`config.mk`:
```
export PLATFORM = ihp-sg13g2
export DESIGN_NAME = bs_step_sequencer_flat
export DESIGN_NICKNAME = d
export VERILOG_FILES = /design/src/rtl/bs_step_sequencer_if.sv /design/src/rtl/bs_step_sequencer.sv /design/src/flat_wrapper.sv
export SDC_FILE = /design/constraint.sdc
export NUM_CORES = 1
export LEC_CHECK = 0
export ABC_AREA = 1
export ABC_CLOCK_PERIOD_IN_PS = 1600
export BUFFER_PORTS_ARGS = -buffer_cell sg13g2_buf_2
export CELL_PAD_IN_SITES_DETAIL_PLACEMENT = 0
export CELL_PAD_IN_SITES_GLOBAL_PLACEMENT = 1
export CORE_MARGIN = 24
export CORE_UTILIZATION = 44
export CTS_CLUSTER_DIAMETER = 60
export CTS_CLUSTER_SIZE = 4
export DETAILED_ROUTE_END_ITERATION = 6
export PLACE_DENSITY = 0.88
export SYNTH_ARGS = -nofsm -noshare
export SYNTH_HDL_FRONTEND = slang
export SYNTH_SLANG_ARGS = --single-unit
```
`constraint.sdc`:
```
create_clock -name clk -period 1.6 [get_ports clk]
set_clock_uncertainty 0.15 [all_clocks]
set_input_delay 0.32 -clock clk [delete_from_list [all_inputs] [get_ports clk]]
set_output_delay 0.32 -clock clk [all_outputs]
set_load 0.03 [all_outputs]
```
`src/rtl/bs_step_sequencer_if.sv`:
```
// -----------------------------------------------------------------------------
// bs_step_sequencer_if
// Purpose : groups the run-control handshake and the step/strobe outputs of
//           the bit-serial step sequencer into a single bundle.
// Signals :
//   start      request a run (honoured only while busy=0)
//   cfg_inner  last inner index, latched on an accepted start
//   cfg_outer  last outer index, latched on an accepted start
//   cfg_cont   continuous mode, latched on an accepted start
//   stop       clears the latched continuous flag
//   en         advance enable (0 holds all counters)
//   busy       high while a run is in progress
//   inner_idx  current inner bit-step
//   outer_idx  current outer pass
//   first      busy && inner_idx==0
//   last       busy && inner_idx==latched inner max
//   done       one-cycle pulse after the final step of a one-shot run
// Modports: master drives the controls; slave is the sequencer itself.
// -----------------------------------------------------------------------------
interface bs_step_sequencer_if #(
    parameter int IN_W  = 4,
    parameter int OUT_W = 4
);
    logic             start;
    logic [IN_W-1:0]  cfg_inner;
    logic [OUT_W-1:0] cfg_outer;
    logic             cfg_cont;
    logic             stop;
    logic             en;
    logic             busy;
    logic [IN_W-1:0]  inner_idx;
    logic [OUT_W-1:0] outer_idx;
    logic             first;
    logic             last;
    logic             done;

    modport master (
        output start, cfg_inner, cfg_outer, cfg_cont, stop, en,
        input  busy, inner_idx, outer_idx, first, last, done
    );

    modport slave (
        input  start, cfg_inner, cfg_outer, cfg_cont, stop, en,
        output busy, inner_idx, outer_idx, first, last, done
    );
endinterface

```
`src/rtl/bs_step_sequencer.sv`:
```
// -----------------------------------------------------------------------------
// bs_step_sequencer
// Purpose : two-level step sequencer for bit-serial datapaths. The inner
//           counter walks 0..cfg_inner; the outer counter repeats that walk
//           cfg_outer+1 times. Runs one-shot (ends with a done pulse) or
//           continuous (outer wraps until stop clears the continuous flag).
// Ports   :
//   clk  in  clock, all state updates on the rising edge
//   rst  in  synchronous reset, active-high; aborts a run without done
//   bus  slave modport of bs_step_sequencer_if (controls in, steps/strobes out)
// -----------------------------------------------------------------------------
module bs_step_sequencer #(
    parameter int IN_W  = 4,
    parameter int OUT_W = 4
) (
    input  logic                 clk,
    input  logic                 rst,
    bs_step_sequencer_if.slave   bus
);

    typedef enum logic [0:0] {
        ST_IDLE = 1'b0,
        ST_RUN  = 1'b1
    } state_t;

    state_t           state_r;
    state_t           state_s;
    logic [IN_W-1:0]  inner_r;
    logic [IN_W-1:0]  inner_s;
    logic [IN_W-1:0]  inner_max_r;
    logic [IN_W-1:0]  inner_max_s;
    logic [OUT_W-1:0] outer_r;
    logic [OUT_W-1:0] outer_s;
    logic [OUT_W-1:0] outer_max_r;
    logic [OUT_W-1:0] outer_max_s;
    logic             cont_r;
    logic             cont_s;
    logic             done_r;
    logic             done_s;
    logic             inner_at_max_s;
    logic             outer_at_max_s;
    logic             busy_s;

    // End-of-walk detectors against the latched limits.
    assign inner_at_max_s = (inner_r == inner_max_r);
    assign outer_at_max_s = (outer_r == outer_max_r);
    assign busy_s         = (state_r == ST_RUN);

    // State and datapath registers with synchronous reset.
    always_ff @(posedge clk) begin
        if (rst) begin
            state_r     <= ST_IDLE;
            inner_r     <= {IN_W{1'b0}};
            outer_r     <= {OUT_W{1'b0}};
            inner_max_r <= {IN_W{1'b0}};
            outer_max_r <= {OUT_W{1'b0}};
            cont_r      <= 1'b0;
            done_r      <= 1'b0;
        end else begin
            state_r     <= state_s;
            inner_r     <= inner_s;
            outer_r     <= outer_s;
            inner_max_r <= inner_max_s;
            outer_max_r <= outer_max_s;
            cont_r      <= cont_s;
            done_r      <= done_s;
        end
    end

    // Next-state, counter advance, config latch and done generation.
    always_comb begin
        state_s     = state_r;
        inner_s     = inner_r;
        outer_s     = outer_r;
        inner_max_s = inner_max_r;
        outer_max_s = outer_max_r;
        // stop clears the flag on the next edge; the wrap decision below
        // still uses cont_r, so a stop on the wrap step grants one more loop.
        cont_s      = bus.stop ? 1'b0 : cont_r;
        done_s      = 1'b0;

        case (state_r)
            ST_IDLE: begin
                if (bus.start) begin
                    state_s     = ST_RUN;
                    inner_s     = {IN_W{1'b0}};
                    outer_s     = {OUT_W{1'b0}};
                    inner_max_s = bus.cfg_inner;
                    outer_max_s = bus.cfg_outer;
                    // A start accepted together with stop takes cfg_cont.
                    cont_s      = bus.cfg_cont;
                end else begin
                    state_s = ST_IDLE;
                end
            end

            ST_RUN: begin
                if (!bus.en) begin
                    state_s = ST_RUN;
                end else if (!inner_at_max_s) begin
                    inner_s = inner_r + IN_W'(1);
                end else begin
                    inner_s = {IN_W{1'b0}};
                    if (!outer_at_max_s) begin
                        outer_s = outer_r + OUT_W'(1);
                    end else if (cont_r) begin
                        outer_s = {OUT_W{1'b0}};
                    end else begin
                        outer_s = {OUT_W{1'b0}};
                        state_s = ST_IDLE;
                        done_s  = 1'b1;
                    end
                end
            end

            default: begin
                state_s = ST_IDLE;
                inner_s = {IN_W{1'b0}};
                outer_s = {OUT_W{1'b0}};
            end
        endcase
    end

    // Strobes are decoded from registered state only.
    assign bus.busy      = busy_s;
    assign bus.inner_idx = inner_r;
    assign bus.outer_idx = outer_r;
    assign bus.first     = busy_s && (inner_r == {IN_W{1'b0}});
    assign bus.last      = busy_s && inner_at_max_s;
    assign bus.done      = done_r;

endmodule

```
`src/flat_wrapper.sv`:
```
// flat-port wrapper written by rule: the top's interface ports become plain ports
module bs_step_sequencer_flat 
#(
    parameter int IN_W  = 4,
    parameter int OUT_W = 4
)
  (clk, rst, bus_start, bus_cfg_inner, bus_cfg_outer, bus_cfg_cont, bus_stop, bus_en, bus_busy, bus_inner_idx, bus_outer_idx, bus_first, bus_last, bus_done);
  bs_step_sequencer_if #(.IN_W(IN_W), .OUT_W(OUT_W)) bus_i ();
  input  logic clk;
  input  logic rst;
  input wire logic [$bits(bus_i.start)-1:0] bus_start;
  input wire logic [$bits(bus_i.cfg_inner)-1:0] bus_cfg_inner;
  input wire logic [$bits(bus_i.cfg_outer)-1:0] bus_cfg_outer;
  input wire logic [$bits(bus_i.cfg_cont)-1:0] bus_cfg_cont;
  input wire logic [$bits(bus_i.stop)-1:0] bus_stop;
  input wire logic [$bits(bus_i.en)-1:0] bus_en;
  output wire logic [$bits(bus_i.busy)-1:0] bus_busy;
  output wire logic [$bits(bus_i.inner_idx)-1:0] bus_inner_idx;
  output wire logic [$bits(bus_i.outer_idx)-1:0] bus_outer_idx;
  output wire logic [$bits(bus_i.first)-1:0] bus_first;
  output wire logic [$bits(bus_i.last)-1:0] bus_last;
  output wire logic [$bits(bus_i.done)-1:0] bus_done;
  assign bus_i.start = bus_start;
  assign bus_i.cfg_inner = bus_cfg_inner;
  assign bus_i.cfg_outer = bus_cfg_outer;
  assign bus_i.cfg_cont = bus_cfg_cont;
  assign bus_i.stop = bus_stop;
  assign bus_i.en = bus_en;
  assign bus_busy = bus_i.busy;
  assign bus_inner_idx = bus_i.inner_idx;
  assign bus_outer_idx = bus_i.outer_idx;
  assign bus_first = bus_i.first;
  assign bus_last = bus_i.last;
  assign bus_done = bus_i.done;
  bs_step_sequencer #(.IN_W(IN_W), .OUT_W(OUT_W)) u_core (.clk(clk), .rst(rst), .bus(bus_i));
endmodule
```
==> summary.txt <==
Status: completed
Cell variety after synth: 20
Hold buffer count at cts: 0
Final Cycle Share: 0.889
Antenna violations before repair: 0
Routed length on Metal4: 71 um
Area contributors post-synth: dfrbpq_1 (48%), nand2_1 (9.4%), xnor2_1 (6.8%)
Worst setup EP type: output port
Post_cts resized: 0
Slew HR: 0.898
Layout fillers: 241
CTS Buf Count: 5
Detailed Place HPWL: 2.80 mm
Reg2reg path depth: 7
Postcts setup bufs: 0
Largest net degree at the start of global routing: 9
Comb pwr share: 0.156
Syn Std Cell Area: 0.00193 sq mm
H-tree depth: 2
DR vias/cell: 4.81
DRT iter0 DRCs: 40
Reg-to-reg slack, setup: 0.33 ns
Total Power: 1.01 mW
Initial Utilization: 0.482
Pwr Density: 432 mW/mm^2
Core Area: 0.00401 sq mm
Slew Viols, Final: 0
Type of the worst min-delay path: reg -> reg
I/O pin total: 26
Antenna cells: 0
Post-route setup TNS: 0 ns
Final hold vios: 0
Grt ovf: 0
Non-filler cells, final: 188
Kind of critical path: reg -> out
Overall routing resource usage: 0.0395
Critical Path Source Type: flop
Clk slew on worst S/H paths: 0.05 ns
Clk root buf: buf_2
Metal3 wire length: 1.51 mm
Psw: 0.209 mW
Most common cell in the synthesized netlist: nand2_1
Share of cells above drive strength 1: 0.202
Vias in the first global route: 927
Tap cells: 0
Sw frac: 0.207
Ys flop type: dfrbpq_1
DRC viols: 0
Mapped Cells: 138
DP Cell Count: 182
Area Overhead vs Synth: 21.1%
Die Y: 114 um
Drt wl/cell: 17.6 um
CTS Buffer Depth: 2
Metal2 wire length: 1.73 mm
Synth area leader: dfrbpq_1
Skew-Pair Late Insertion Delay: 0.19 ns
Int Power: 0.801 mW
Tmin final: 1.42 ns
Die X: 114 um
Hold Path Sink: u_core.outer_max_r[2]
Die Area: 0.0131 sq mm
Power share of the clock group: 0.157
Placer Congestion: 0.480
Post-synth top cells: nand2_1 (25), inv_1 (23), dfrbpq_1 (19)
First-pass GRT wire length: 5.36 mm
Hold Path Depth: 2
Max-cap violations: 0
Hold Startpoint: u_core.outer_max_r[2]
Rows: 16
Fin nets: 203
Yosys warns: 1
Fmax: 0.703 GHz
Worst slew pin tran: 0.257 ns
WHS: 0.148 ns
Mean post-synth cell area: 14.0 sq um
Peak fanout along the critical path: 6
Vias: 904
Synth top area share: 0.482
DRT antenna net count: 0
CTS Sinks: 19
Max-fanout violation count: 0
Port Buf Inserts: 25
RSZ-0062 raised after global routing: no
R2R Path Start: u_core.bus.busy
DRT Pass-1 Iters: 4
Endpoints failing setup: 0
Crit path from: u_core.bus.inner_idx[0]
Post-route cell area: 0.00234 sq mm
VDD IR max: 4530 uV
Sequential share of power: 0.688
CP arrival: 0.95 ns
TritonCTS clock tree: done
Detailed Route WL: 3.31 mm
CP Data Required Time: 1.13 ns
Leak: 110 nW
Area post-placement: 0.00229 sq mm
FF+latch count, synth: 19
RR Endpoint: u_core.inner_max_r[3]
Sequential cell area fraction in the yosys report: 0.482
==> worst max-delay path: stages (launching register included) <==
cell      delay [ns]
dfrbpq_1        0.26
xnor2_1         0.14
inv_1           0.05
nor2_1          0.06
nand2_1         0.07
nor2_1          0.06
buf_2           0.12
==> per-layer routing <==
metal	track usage	vias to the layer above	share of wire
Metal5	0	-	0
Metal4	0	0	0.021
Metal3	0.0669	14	0.45
Metal2	0.0943	367	0.52
Metal1	-	523	-
==> how the worst max path moves through the flow <==
stage	end	slack, ns	cells after the start
6_report	bus_last	0.18	6
5_1_grt	bus_last	0.05	6
4_1_cts	bus_last	0.14	6
3_5_place_dp	u_core.inner_max_r[3]	0.25	7
3_3_place_gp	u_core.inner_max_r[3]	0.25	7
2_1_floorplan	bus_last	0.32	5
==> through the flow <==
step | util | worst slack (ns)
after CTS | 0.584 | 0.144
after floorplan | - | 0.322
after detailed placement | 0.572 | 0.247
after global placement | 0.572 | 0.251
final | 0.584 | 0.177
after global routing | 0.584 | 0.0540
==> placed cells by master, fill, tap and decap left out, types with 4 or more instances in the layout <==
| cell type | instances |
|---|---|
| xnor2_1 | 9 |
| nor2b_1 | 4 |
| tiehi | 19 |
| nor2_1 | 12 |
| nand3_1 | 4 |
| nor2_2 | 4 |
| nand2_1 | 25 |
| buf_2 | 30 |
| a21oi_1 | 11 |
| nor3_1 | 6 |
| buf_1 | 4 |
| inv_1 | 24 |
| dfrbpq_1 | 19 |
| o21ai_1 | 11 |
==> power by group through the flow <==
stage,sequential [mW],combinational (mW),clock [mW]
after floorplan,0.709,0.107,0
after global placement,0.705,0.156,0
after detailed placement,0.705,0.157,0
after CTS,0.695,0.158,0.164
after global routing,0.697,0.179,0.184
final,0.695,0.157,0.158
==> cells by family after synthesis <==
kind of cell | Yosys count | synth area share
compound gates | 23 | 0.111
xor+xnor | 10 | 0.0751
other cells | 1 | 0.00376
flops | 19 | 0.482
simple gates | 57 | 0.239
buf+inv | 28 | 0.0892
==> sequential cells by signal, summed over array words and instances, names as in the netlist <==
| name | flops |
|---|---|
| u_core.outer_max_r | 4 |
| u_core.bus.outer_idx | 4 |
| u_core.cont_r | 1 |
| u_core.bus.inner_idx | 4 |
| u_core.inner_max_r | 4 |
| u_core.bus.done | 1 |
| u_core.bus.busy | 1 |
==> cell type report <==
type                    instances  area, sq um  area share
flip-flops and latches         19          931       0.398
multi-input cells              90          822       0.351
repair buffers                 29          256       0.109
inverters                      25          143      0.0612
tie cells                      19          138      0.0589
clock buffers                   5         45.4      0.0194
clock inverters                 1         5.44     0.00233
No activity file was read; power rests on OpenSTA's default activity.
